File: src/rtl/issue_select.sv
// Issue-queue select: oldest-first pick of ready entries, bound to free FU ports.
// Grants, deallocate vector and per-port multi-cycle occupancy are registered.
module issue_select #(
    parameter int IQ_SIZE      = 64,
    parameter int ISSUE_PORTS  = 3,
    parameter int MULTI_LAT    = 4,
    parameter int IQ_SIZE_LOG2 = $clog2(IQ_SIZE)
) (
    input  logic                    clk,
    input  logic                    rst,
    input  logic                    stall_in,
    input  logic                    flush,
    input  logic [IQ_SIZE_LOG2-1:0] iq_head,
    input  logic [IQ_SIZE-1:0]      entry_ready,
    input  logic [IQ_SIZE-1:0]      entry_multi,
    input  logic [ISSUE_PORTS-1:0]  fu_ready,
    output logic [ISSUE_PORTS-1:0]  issue_valid,
    output logic [IQ_SIZE_LOG2-1:0] issue_idx [0:ISSUE_PORTS-1],
    output logic [IQ_SIZE-1:0]      issue_clear,
    output logic [ISSUE_PORTS-1:0]  port_busy
);

    localparam int CW = $clog2(MULTI_LAT);
    localparam int KW = $clog2(ISSUE_PORTS + 1);
    localparam logic [KW-1:0] NP = KW'(ISSUE_PORTS);

    logic [CW-1:0]           busy_cnt  [ISSUE_PORTS];
    logic [IQ_SIZE-1:0]      elig;
    logic [ISSUE_PORTS-1:0]  port_ok;
    logic [IQ_SIZE_LOG2-1:0] pick_idx  [ISSUE_PORTS];
    logic [KW-1:0]           n_pick;
    logic [KW-1:0]           k;
    logic [IQ_SIZE_LOG2-1:0] idx_a;
    logic [ISSUE_PORTS-1:0]  grant;
    logic [IQ_SIZE_LOG2-1:0] grant_idx [ISSUE_PORTS];
    logic [IQ_SIZE-1:0]      grant_clr;

    // Entries being deallocated this cycle may still show ready; mask them.
    always_comb begin
        elig = entry_ready & ~issue_clear;
        for (int p = 0; p < ISSUE_PORTS; p++) begin
            port_ok[p]   = fu_ready[p] & (busy_cnt[p] == '0);
            port_busy[p] = (busy_cnt[p] != '0);
        end
    end

    always_comb begin
        n_pick    = '0;
        idx_a     = '0;
        k         = '0;
        grant     = '0;
        grant_clr = '0;
        for (int p = 0; p < ISSUE_PORTS; p++) begin
            pick_idx[p]  = '0;
            grant_idx[p] = '0;
        end
        // Walk ages from the head; wrap comes free from the index width.
        for (int a = 0; a < IQ_SIZE; a++) begin
            idx_a = iq_head + IQ_SIZE_LOG2'(a);
            if (elig[idx_a] && n_pick < NP) begin
                pick_idx[n_pick] = idx_a;
                n_pick = n_pick + KW'(1);
            end
        end
        for (int p = 0; p < ISSUE_PORTS; p++) begin
            if (port_ok[p] && k < n_pick) begin
                grant[p]               = 1'b1;
                grant_idx[p]           = pick_idx[k];
                grant_clr[pick_idx[k]] = 1'b1;
                k = k + KW'(1);
            end
        end
    end

    always_ff @(posedge clk) begin
        if (rst) begin
            issue_valid <= '0;
            issue_clear <= '0;
            for (int p = 0; p < ISSUE_PORTS; p++) begin
                issue_idx[p] <= '0;
                busy_cnt[p]  <= '0;
            end
        end else if (flush) begin
            issue_valid <= '0;
            issue_clear <= '0;
            for (int p = 0; p < ISSUE_PORTS; p++) begin
                busy_cnt[p] <= '0;
            end
        end else begin
            for (int p = 0; p < ISSUE_PORTS; p++) begin
                if (!stall_in && grant[p] && entry_multi[grant_idx[p]]) begin
                    busy_cnt[p] <= CW'(MULTI_LAT - 1);
                end else if (busy_cnt[p] != '0) begin
                    busy_cnt[p] <= busy_cnt[p] - CW'(1);
                end
                if (!stall_in && grant[p]) begin
                    issue_idx[p] <= grant_idx[p];
                end
            end
            issue_valid <= stall_in ? '0 : grant;
            issue_clear <= stall_in ? '0 : grant_clr;
        end
    end

endmodule

File: config.mk
export PLATFORM = asap7
export DESIGN_NAME = issue_select
export DESIGN_NICKNAME = d
export VERILOG_FILES = /design/src/rtl/issue_select.sv
export SDC_FILE = /design/constraint.sdc
export NUM_CORES = 2
export LEC_CHECK = 0
export ABC_AREA = 0
export ABC_CLOCK_PERIOD_IN_PS = 2720
export BUFFER_PORTS_ARGS = -buffer_cell BUFx2_ASAP7_75t_R
export CORE_ASPECT_RATIO = 0.7
export CORE_UTILIZATION = 44
export CORNER = TC
export DETAILED_ROUTE_END_ITERATION = 12
export PLACE_DENSITY = 0.65
export SLEW_MARGIN = 25
export SYNTH_ARGS = -nofsm -noshare
export SYNTH_HDL_FRONTEND = slang
export SYNTH_SLANG_ARGS = --single-unit
File: constraint.sdc
# times in ps, capacitances in fF
create_clock -name clk -period 2720 [get_ports clk]
set_clock_uncertainty 15 [all_clocks]
set_input_delay 544 -clock clk [delete_from_list [all_inputs] [get_ports clk]]
set_output_delay 544 -clock clk [all_outputs]
set_load 10 [all_outputs]
File: asap7_excerpts/config.mk
# From asap7/config.mk (excerpt)
# The design's config.mk overrides what is set with ?=.
export DONT_USE_CELLS          = *x1p*_ASAP7* *xp*_ASAP7*
export DONT_USE_CELLS          += SDF* ICG*
export MIN_ROUTING_LAYER       ?= M2
export MIN_CLK_ROUTING_LAYER   ?= M4
export MAX_ROUTING_LAYER       ?= M7
File: asap7_excerpts/tech.lef
# From asap7/lef/asap7_tech_1x_201209.lef (excerpt)
LAYER M1
  TYPE ROUTING ;
  DIRECTION VERTICAL ;
  PITCH 0.036 ;
  WIDTH 0.018 ;
END M1
LAYER M2
  TYPE ROUTING ;
  DIRECTION HORIZONTAL ;
  WIDTH 0.018 ;
  PITCH 0.045 0.036 ;
END M2
LAYER M3
  TYPE ROUTING ;
  DIRECTION VERTICAL ;
  PITCH 0.036 ;
  WIDTH 0.018 ;
END M3
LAYER M4
  TYPE ROUTING ;
  DIRECTION HORIZONTAL ;
  PITCH 0.048 ;
  WIDTH 0.024 ;
END M4
LAYER M5
  TYPE ROUTING ;
  DIRECTION VERTICAL ;
  PITCH 0.048 ;
  WIDTH 0.024 ;
END M5
LAYER M6
  TYPE ROUTING ;
  DIRECTION HORIZONTAL ;
  PITCH 0.064 ;
  WIDTH 0.032 ;
END M6
LAYER M7
  TYPE ROUTING ;
  DIRECTION VERTICAL ;
  PITCH 0.064 ;
  WIDTH 0.032 ;
  TYPE ROUTING ;
  DIRECTION VERTICAL ;
END M7
# From asap7/lef/asap7sc7p5t_28_R_1x_220121a.lef (excerpt)
SITE asap7sc7p5t
  CLASS CORE ;
  SIZE 0.054 BY 0.270 ;
END asap7sc7p5t
File: asap7_excerpts/setRC.tcl
# From asap7/setRC.tcl (excerpt)
# Resistance in kohm and capacitance in fF, per um of wire. Final timing uses extracted values instead.
set_layer_rc -layer M2 -resistance 4.62311E-02 -capacitance 1.84542E-01
set_layer_rc -layer M3 -resistance 3.63251E-02 -capacitance 1.53955E-01
set_layer_rc -layer M4 -resistance 2.03083E-02 -capacitance 1.89434E-01
set_layer_rc -layer M5 -resistance 1.93005E-02 -capacitance 1.71593E-01
set_layer_rc -layer M6 -resistance 1.18619E-02 -capacitance 1.76146E-01
set_layer_rc -layer M7 -resistance 1.25311E-02 -capacitance 1.47030E-01
set_wire_rc -signal -resistance 3.23151E-02 -capacitance 1.73323E-01
set_wire_rc -clock -resistance 5.13971E-02 -capacitance 1.44549E-01
File: asap7_excerpts/cells.lib
/* Excerpt of the cell library that the flow read, with its values unchanged. Cells: for some kinds
   of gate, the type with the most instances after synthesis. It also covers part of the worst setup
   path after synthesis. Some of that path's arcs have their delay table, in full. Of an arc's
   conditions, only those that set its delay on the path are kept. Units and nominal conditions, the
   same in each file, are given once. Everything else is left out. */
/* asap7/lib/NLDM/asap7sc7p5t_AO_RVT_TT_nldm_211120.lib.gz */
library (asap7sc7p5t_AO_RVT_TT_nldm_211120) {
  delay_model : table_lookup;
  capacitive_load_unit (1,ff);
  leakage_power_unit : "1pW";
  time_unit : "1ps";
  voltage_unit : "1V";
  nom_temperature : 25;
  nom_voltage : 0.7;
  operating_conditions (PVT_0P7V_25C) {
    process : 1;
    temperature : 25;
    voltage : 0.7;
  }
  cell (AO21x1_ASAP7_75t_R) {
    area : 0.08748;
    leakage_power () {
      value : 121.333;
    }
    pin (Y) {
      direction : output;
      function : "(A1 * A2) + (B)";
    }
    pin (A1) {
      direction : input;
      capacitance : 0.556025;
      rise_capacitance : 0.556025;
      fall_capacitance : 0.547479;
    }
    pin (A2) {
      direction : input;
      capacitance : 0.57002;
      rise_capacitance : 0.57002;
      fall_capacitance : 0.56961;
    }
    pin (B) {
      direction : input;
      capacitance : 0.570737;
      rise_capacitance : 0.56451;
      fall_capacitance : 0.570737;
    }
  }
}
/* asap7/lib/NLDM/asap7sc7p5t_OA_RVT_TT_nldm_211120.lib.gz */
library (asap7sc7p5t_OA_RVT_TT_nldm_211120) {
  cell (OA21x2_ASAP7_75t_R) {
    area : 0.10206;
    leakage_power () {
      value : 177.822;
    }
    pin (Y) {
      direction : output;
      function : "(A1 * B) + (A2 * B)";
    }
    pin (A1) {
      direction : input;
      capacitance : 0.554684;
      rise_capacitance : 0.547145;
      fall_capacitance : 0.554684;
    }
    pin (A2) {
      direction : input;
      capacitance : 0.584891;
      rise_capacitance : 0.583924;
      fall_capacitance : 0.584891;
    }
    pin (B) {
      direction : input;
      capacitance : 0.572654;
      rise_capacitance : 0.572654;
      fall_capacitance : 0.565111;
    }
  }
}
/* asap7/lib/NLDM/asap7sc7p5t_SIMPLE_RVT_TT_nldm_211120.lib.gz */
library (asap7sc7p5t_SIMPLE_RVT_TT_nldm_211120) {
  lu_table_template (delay_template_7x7_x1) {
    variable_1 : input_net_transition;
    variable_2 : total_output_net_capacitance;
  }
  cell (AND2x2_ASAP7_75t_R) {
    area : 0.08748;
    leakage_power () {
      value : 149.786;
    }
    pin (Y) {
      direction : output;
      function : "(A * B)";
    }
    pin (A) {
      direction : input;
      capacitance : 0.483326;
      rise_capacitance : 0.483326;
      fall_capacitance : 0.470103;
    }
    pin (B) {
      direction : input;
      capacitance : 0.526322;
      rise_capacitance : 0.526025;
      fall_capacitance : 0.526322;
    }
  }
  cell (AND3x1_ASAP7_75t_R) {
    area : 0.08748;
    pin (Y) {
      direction : output;
      function : "(A * B * C)";
      timing () {
        related_pin : "A";
        timing_sense : positive_unate;
        timing_type : combinational;
        cell_rise (delay_template_7x7_x1) {
          index_1 ("5, 10, 20, 40, 80, 160, 320");
          index_2 ("0.72, 1.44, 2.88, 5.76, 11.52, 23.04, 46.08");
          values ( \
            "21.9032, 25.6856, 32.1542, 43.9193, 66.7778, 112.209, 202.934", \
            "23.199, 27.0287, 33.423, 45.264, 68.1175, 113.545, 204.27", \
            "26.0651, 29.7847, 36.242, 48.0587, 70.9473, 116.391, 207.117", \
            "30.938, 34.7693, 41.3084, 53.1461, 75.9972, 121.454, 212.187", \
            "37.527, 41.366, 47.9587, 60.032, 83.1851, 128.678, 219.423", \
            "46.8281, 50.8046, 57.4809, 69.4922, 92.6312, 138.593, 229.408", \
            "59.5596, 63.9331, 70.9588, 83.0421, 106.127, 151.84, 243.007" \
          );
        }
      }
    }
    pin (A) {
      direction : input;
      capacitance : 0.589755;
      rise_capacitance : 0.589102;
      fall_capacitance : 0.589755;
    }
    pin (B) {
      direction : input;
      capacitance : 0.553015;
      rise_capacitance : 0.553015;
      fall_capacitance : 0.541101;
    }
    pin (C) {
      direction : input;
      capacitance : 0.55229;
      rise_capacitance : 0.55229;
      fall_capacitance : 0.539277;
    }
  }
  cell (XNOR2x2_ASAP7_75t_R) {
    area : 0.16038;
    pin (Y) {
      direction : output;
      function : "(A * B) + (!A * !B)";
      timing () {
        related_pin : "B";
        timing_sense : negative_unate;
        timing_type : combinational;
        when : "!A";
        cell_fall (delay_template_7x7_x1) {
          index_1 ("5, 10, 20, 40, 80, 160, 320");
          index_2 ("1.44, 2.88, 5.76, 11.52, 23.04, 46.08, 92.16");
          values ( \
            "34.1295, 37.7838, 43.7251, 54.0229, 73.1925, 110.789, 185.707", \
            "35.6131, 39.2336, 45.1802, 55.4651, 74.6497, 112.252, 187.178", \
            "38.2382, 41.883, 47.8217, 58.1077, 77.2829, 114.908, 189.825", \
            "42.1618, 45.8018, 51.7357, 62.0223, 81.1895, 118.785, 193.701", \
            "47.7911, 51.4048, 57.3205, 67.564, 86.7248, 124.338, 199.27", \
            "55.7011, 59.3283, 65.2642, 75.5284, 94.6766, 132.29, 207.137", \
            "66.5066, 70.1011, 76.0546, 86.3914, 105.582, 143.169, 218.006" \
          );
        }
      }
    }
    pin (A) {
      direction : input;
      capacitance : 0.972655;
      rise_capacitance : 0.968393;
      fall_capacitance : 0.972655;
    }
    pin (B) {
      direction : input;
      capacitance : 0.940348;
      rise_capacitance : 0.940348;
      fall_capacitance : 0.83577;
    }
  }
}
# Word-level counts from Yosys, hierarchy flattened

Memories as Yosys holds them, arrays and structs flattened.
Index checks and enable logic that the tools add are counted.

Register bits after elaboration: 85
Bits in writable memories: 6
Input port bits: 141
Output and inout port bits: 88
Word-level logic and storage cells: 1149
Memories: 1

Add/subtract/negate cells: 130
Magnitude comparators: 267
Mux-type cells: 515
Bitwise logic cells: 82
Reduce and logical (&&, ||, !) cells: 149

Memories:

| name     | words | bits a word | read ports | clocked after memory_dff | write ports | line | RTL |
|---|---|---|---|---|---|---|---|
| busy_cnt | 3     | 2           | 3          | 0                        | 3           | 27   | `logic [CW-1:0] busy_cnt [ISSUE_PORTS];` |

Operators by type and width:

| cell                                                                         | number |
|---|---|
| 18-bit bitwise mux                                                           | 63 |
| 18-bit 2-to-1 mux                                                            | 63 |
| 6-bit demux with 2-bit select                                                | 63 |
| 6-bit by 7-bit less-than comparator with 1-bit output, second input constant | 70 |
| 6-bit 2-to-1 mux                                                             | 71 |
| 1-bit binary-select mux with 6-bit select                                    | 67 |
| 3-bit >= comparator, second input constant                                   | 65 |
| 2-bit inverter with 3-bit output                                             | 65 |
| 6-bit adder, second input constant                                           | 32 |
| 64-bit 2-to-1 mux                                                            | 3 |
| 3-bit by 1-bit less-than comparator with 1-bit output, second input constant | 63 |
| 2-bit 2-to-1 mux                                                             | 73 |
| 1-bit logical AND                                                            | 138 |
| 2-bit by 1-bit adder with 2-bit output, second input constant                | 64 |
| 64-bit OR                                                                    | 2 |
| 2-bit less-than comparator, second input constant                            | 63 |
| 1-bit 2-to-1 mux                                                             | 107 |
| 6-bit by 5-bit adder with 6-bit output, second input constant                | 16 |
| 64-bit AND                                                                   | 1 |
| 64-bit inverter                                                              | 1 |
| 6-bit by 4-bit adder with 6-bit output, second input constant                | 8 |
| 6-bit by 3-bit adder with 6-bit output, second input constant                | 4 |
| 6-bit binary-select mux with 2-bit select                                    | 2 |
| 1-bit demux with 6-bit select                                                | 3 |
| other kinds (14)                                                             | 36 |

# Logic depth before layout (Yosys ltp)

Depth in word-level cells: 214
Mapped depth: 79
Gate-level depth less buffers: 60

# Worst setup path after synthesis

OpenSTA, ideal clock, no wires.

Path type: input -> register
Start point: input iq_head[1]
End point: memory busy_cnt[2][0] in the netlist's numbering
Setup time: 20.3 ps
Data arrival time: 2882.8 ps
Data required time: 2684.7 ps
Path slack: -198.2 ps
Cell stages on the path: 69
Path buffers: 9
Path through: BUFx4f AND4x1 XNOR2x2 AND2x2 AO33x2 AO221x1 AOI221x1 AND3x1 BUFx6f AND4x2 OA31x2 OA31x2 OA21x2 AND3x1 BUFx6f AOI211x1 OR4x1 OA22x2 [33 not listed] OAI21x1 AO21x2 OR4x1 AO221x1 BUFx3 AND3x1 OR4x1 AOI22x1 AOI211x1 OR4x1 BUFx6f AND2x2 OA211x2 OR5x1 NAND2x1 AO221x1 AO21x1 AO32x2

RTL lines:

| item        | line | RTL |
|---|---|---|
| from (decl) | 13   | `input logic [IQ_SIZE_LOG2-1:0] iq_head,` |
| to (decl)   | 27   |  |

# Cells and area after synthesis, for the excerpt's cell types

Instances and area:

| library cell     | number | area (µm²) |
|---|---|---|
| AO21x1           | 433    | 37.879 |
| AND2x2           | 403    | 35.254 |
| AND3x1           | 310    | 27.119 |
| OA21x2           | 287    | 29.291 |
| XNOR2x2          | 92     | 14.755 |
| other types (48) | 2756   | 314.097 |
| all cells        | 4281   | 458.395 |

# Cell delays on the worst setup path before layout

OpenSTA, ideal clock, no wires.

Path type: input -> register
Arrival at the input port: 544.0 ps

Arc by arc:

| library cell    | arc     | edge in and out | input transition (ps) | fanout | output load (fF) | arc delay (ps) |
|---|---|---|---|---|---|---|
| BUFx4f          | A to Y  | rise to rise    | 0.0                   | 10     | 6.76             | 19.0 |
| AND4x1          | A to Y  | rise to rise    | 18.8                  | 4      | 3.36             | 43.0 |
| XNOR2x2         | B to Y  | rise to fall    | 36.9                  | 6      | 3.11             | 45.7 |
| AND2x2          | B to Y  | fall to fall    | 17.6                  | 2      | 1.01             | 22.6 |
| AO33x2          | B3 to Y | fall to fall    | 8.7                   | 1      | 0.48             | 39.1 |
| AO221x1         | C to Y  | fall to fall    | 12.2                  | 4      | 2.45             | 38.9 |
| AOI221x1        | B1 to Y | fall to rise    | 23.5                  | 8      | 5.29             | 44.6 |
| AND3x1          | A to Y  | rise to rise    | 76.1                  | 1      | 1.20             | 39.5 |
| BUFx6f          | A to Y  | rise to rise    | 18.3                  | 9      | 5.77             | 21.6 |
| AND4x2          | C to Y  | rise to rise    | 12.9                  | 4      | 3.12             | 42.4 |
| OA31x2          | A2 to Y | rise to rise    | 24.6                  | 1      | 0.50             | 29.3 |
| OA31x2          | B1 to Y | rise to rise    | 9.8                   | 3      | 2.01             | 30.8 |
| [45 not listed] | n/a     | n/a             | n/a                   | n/a    | n/a              | n/a |
| OR4x1           | C to Y  | fall to fall    | 20.0                  | 4      | 2.58             | 48.3 |
| AOI22x1         | B2 to Y | fall to rise    | 26.8                  | 4      | 3.29             | 28.0 |
| AOI211x1        | A2 to Y | rise to fall    | 39.5                  | 10     | 5.93             | 56.2 |
| OR4x1           | C to Y  | fall to fall    | 85.2                  | 4      | 2.89             | 60.6 |
| BUFx6f          | A to Y  | fall to fall    | 30.1                  | 10     | 6.78             | 27.2 |
| AND2x2          | B to Y  | fall to fall    | 13.0                  | 1      | 0.49             | 19.7 |
| OA211x2         | A1 to Y | fall to fall    | 6.9                   | 1      | 0.47             | 29.5 |
| OR5x1           | B to Y  | fall to fall    | 12.3                  | 1      | 0.99             | 43.5 |
| NAND2x1         | B to Y  | fall to rise    | 18.2                  | 1      | 0.44             | 11.4 |
| AO221x1         | A2 to Y | rise to rise    | 12.0                  | 2      | 1.56             | 31.9 |
| AO21x1          | A2 to Y | rise to rise    | 20.6                  | 2      | 0.83             | 21.9 |
| AO32x2          | A2 to Y | rise to rise    | 12.2                  | 1      | 0.56             | 26.9 |

Data arrival time: 2882.8 ps
Data required time: 2684.7 ps
Path slack: -198.2 ps

==> impl_metrics.py <==
metrics = {
    "final_layout": {
        "nFillCells": 5454,
        "multi_input_area_um2": 401.5,
        "area_growth_pct": 21.08,
        "final_area_um2": 555.0,
        "drive_gt1_frac": 0.5238,
        "nets": 5296,
        "fin_util": 0.5393,
        "register_area_um2": 26.54,
        "antennaDiodeCount": 0,
    },
    "pwr": {
        "ir_drop_mv": 0.5162,
        "power_density_nw_per_um2": 1286,
        "leakagePower_nw": 540.7,
    },
    "timing": {
        "post-route-period-util": 1.025,
        "rsz0062_at_grt": "yes",
        "tightest_slew_ps": 185.0,
        "fmax_mhz": 358.6,
        "finalSetupViolCount": 72,
        "fin_crit_ps": 2789,
        "hold_viol": 0,
        "maxSlewHeadroom": 0.4220,
        "slew_viol_final": 0,
        "setup_ws_ps": -68.70,
    },
    "place": {
        "place_ws_ps": -189.8,
        "dp_hpwl_um": 16270,
        "gp_congestion": 0.7353,
        "portBuffers": 228,
        "place_area_um2": 540.4,
    },
    "grt": {
        "busiest_layer": "M2",
        "gr-usage-m3": 0.3474,
        "grt_pass1_vias": 43890,
        "grt_use_m4": 0.1344,
        "grt_usage": 0.1920,
        "grt_overflow": 0,
        "grt_pass1_wl_um": 27590,
        "m2_usage": 0.4202,
        "grt_max_degree": 65,
    },
    "run_status": {
        "status": "finished with violations",
        "violations": "negative setup slack",
    },
    "floorplan": {
        "die-width_um": 40.58,
        "num_io_pins": 229,
        "die_h_um": 29.01,
        "die-area_um2": 1177,
        "fp-row-count": 99,
        "coreArea_um2": 1029,
        "initial_core_util": 0.4454,
    },
    "clock_network": {
        "cts_buffer_depth": 2,
        "cts_hold_buf": 0,
        "cts_sinks": 91,
        "clock_latency_ps": 59,
        "cts.reportedPaths.clkPinSlew_ps": 21,
        "cts_tree": "done",
        "cts_made_buffers": 9,
        "htreeDepth": 3,
        "cts_root_buf": "BUFx8",
    },
    "setup_path": {
        "arrival_ps": 2819,
        "start_kind": "input port",
        "end_kind": "register",
        "worstPathRequired_ps": 2750,
        "critPathKind": "in -> reg",
        "cpMostUsedCell": "BUFx3",
        "slowest_stage": "OR5x1",
        "cp_max_fo": 6,
        "max_stage_delay_ps": 58,
        "r2r_cells": 67,
    },
    "yosys": {
        "synth_seq_area_share": 0.05789,
        "synth_area_leader_cell": "AO221x1",
        "synth.area.top_cells": "AO221x1 (9.0%), AO21x1 (8.3%), AND2x2 (7.7%)",
        "synthesis.nets": 4422,
        "avgSynthCellArea_um2": 0.1071,
        "async_reset_ff_frac": 0,
        "ys_ff_latch": 91,
        "yosysMostFrequentCell": "AO21x1",
        "ys_top_cells_by_count": "AO21x1 (433), AND2x2 (403), AND3x1 (310)",
        "synthFlopType": "DFFHQNx1",
        "syn-cell-area_um2": 458.4,
        "yosysWarnings": 1,
        "syn_inst": 4281,
        "yosysUniqueCellTypes": 53,
        "synth_top_area_frac": 0.08969,
    },
    "route": {
        "num_vias": 54290,
        "drc": 0,
        "wire_per_inst_um": 3.721,
        "drt-pass1-iter-count": 7,
        "drt-total-wl_um": 20120,
        "drt_iter0_drc": 2181,
        "vias_per_cell": 10.04,
        "drtAntennaViolNets": 0,
    },
    "hold_path": {
        "hold_class": "reg -> reg",
        "whs_path_depth": 1,
    },
    "run": {
        "drv_cap": 0,
    },
}
-- through the flow --
step                cells  TNS (ps)  hold slack (ps)  power [mW]
finish               5408     -2679            47.58      0.7140
global route         5408     -6204            50.11      0.7216
CTS                  5379     -1470            47.04      0.6885
detailed placement   5311    -11148            46.69      0.6423
global placement     5311     -9313            43.89      0.6416
floorplan            4281     -4423            40.75      0.5068
-- worst paths after layout --
path	slack, ps	startpoint	endpoint
worst max-delay path	-69	iq_head[2]	busy_cnt[2][0]
worst min-delay path	48	issue_idx[7]	issue_idx[7]
worst min register to register	48	issue_idx[7]	issue_idx[7]
worst max register to register	391	issue_clear[7]	busy_cnt[2][0]
-- registers in the layout, indices dropped and copies added, names as in the netlist --
signal	count
issue_idx	18
issue_valid	3
busy_cnt	6
issue_clear	64
-- power breakdown --
part           internal, mW  switching (mW)
clock network        0.0170          0.0163
logic                 0.320           0.317
registers            0.0417         0.00134
total                 0.379           0.334
-- cell usage in the layout, fill, tap and decap left out, types with 10 or more instances in the layout --
cell	count
BUFx3	846
AO21x1	422
AND2x2	392
AND3x1	288
OA21x2	287
AO221x1	279
OA211x2	267
INVx1	238
BUFx2	230
NAND2x1	224
OR3x1	197
OR2x2	173
NOR2x1	139
AOI21x1	111
XNOR2x2	92
DFFHQNx1	91
BUFx6f	87
AO222x2	77
AOI211x1	72
OAI21x1	71
AND4x1	66
OR4x1	62
AO211x2	32
NAND3x1	30
OA22x2	29
OR5x1	29
AO32x1	28
AOI22x1	25
AOI221x1	22
NOR3x1	20
AO22x1	20
AO21x2	16
AND3x4	15
AND5x1	14
AND2x4	12
AND4x2	11
AO31x2	11
NAND2x2	10
OA31x2	10
-- kinds of logic after synthesis --
kind of cell	Yosys count	share of synthesized area
buffers and inverters	562	0.07624
xor gates and xnor gates	100	0.03505
adders and majority gates	3	0.0008588
and+or+nand+nor	1712	0.3444
DFF	91	0.05789
AOI/OAI and AO/OA	1813	0.4856
-- routing by layer --
layer  vias to the layer above  routed length (um)
M1                       18260                   -
M2                       27550                5878
M3                        6962                8312
M4                        1259                4777
M5                         240                 892
M6                          12                 253
M7                           -                  10
-- layout make-up --
cell class	instances	share of cell area
clock buffers	12	0.003967
clock inverters	4	0.001182
inverters	248	0.01989
multi-input cells	3629	0.7233
flip-flops and latches	91	0.04781
well taps	248	0.01303
repair buffers	1176	0.1908
-- critical path: cells and delay by family --
| family | cells | cell delay [ps] |
|---|---|---|
| buffers and inverters | 11 | 265 |
| AOI/OAI and AO/OA | 32 | 1033 |
| xor gates and xnor gates | 1 | 37 |
| and+or+nand+nor | 26 | 915 |
-- what timing repair did --
item	in CTS	in global routing
cloned	4	3
setup endpoints to repair	76	79
pin swaps	117	73
setup buffers	50	29
resized for setup	64	36
Note: power is estimated with default switching activity, not from simulation.
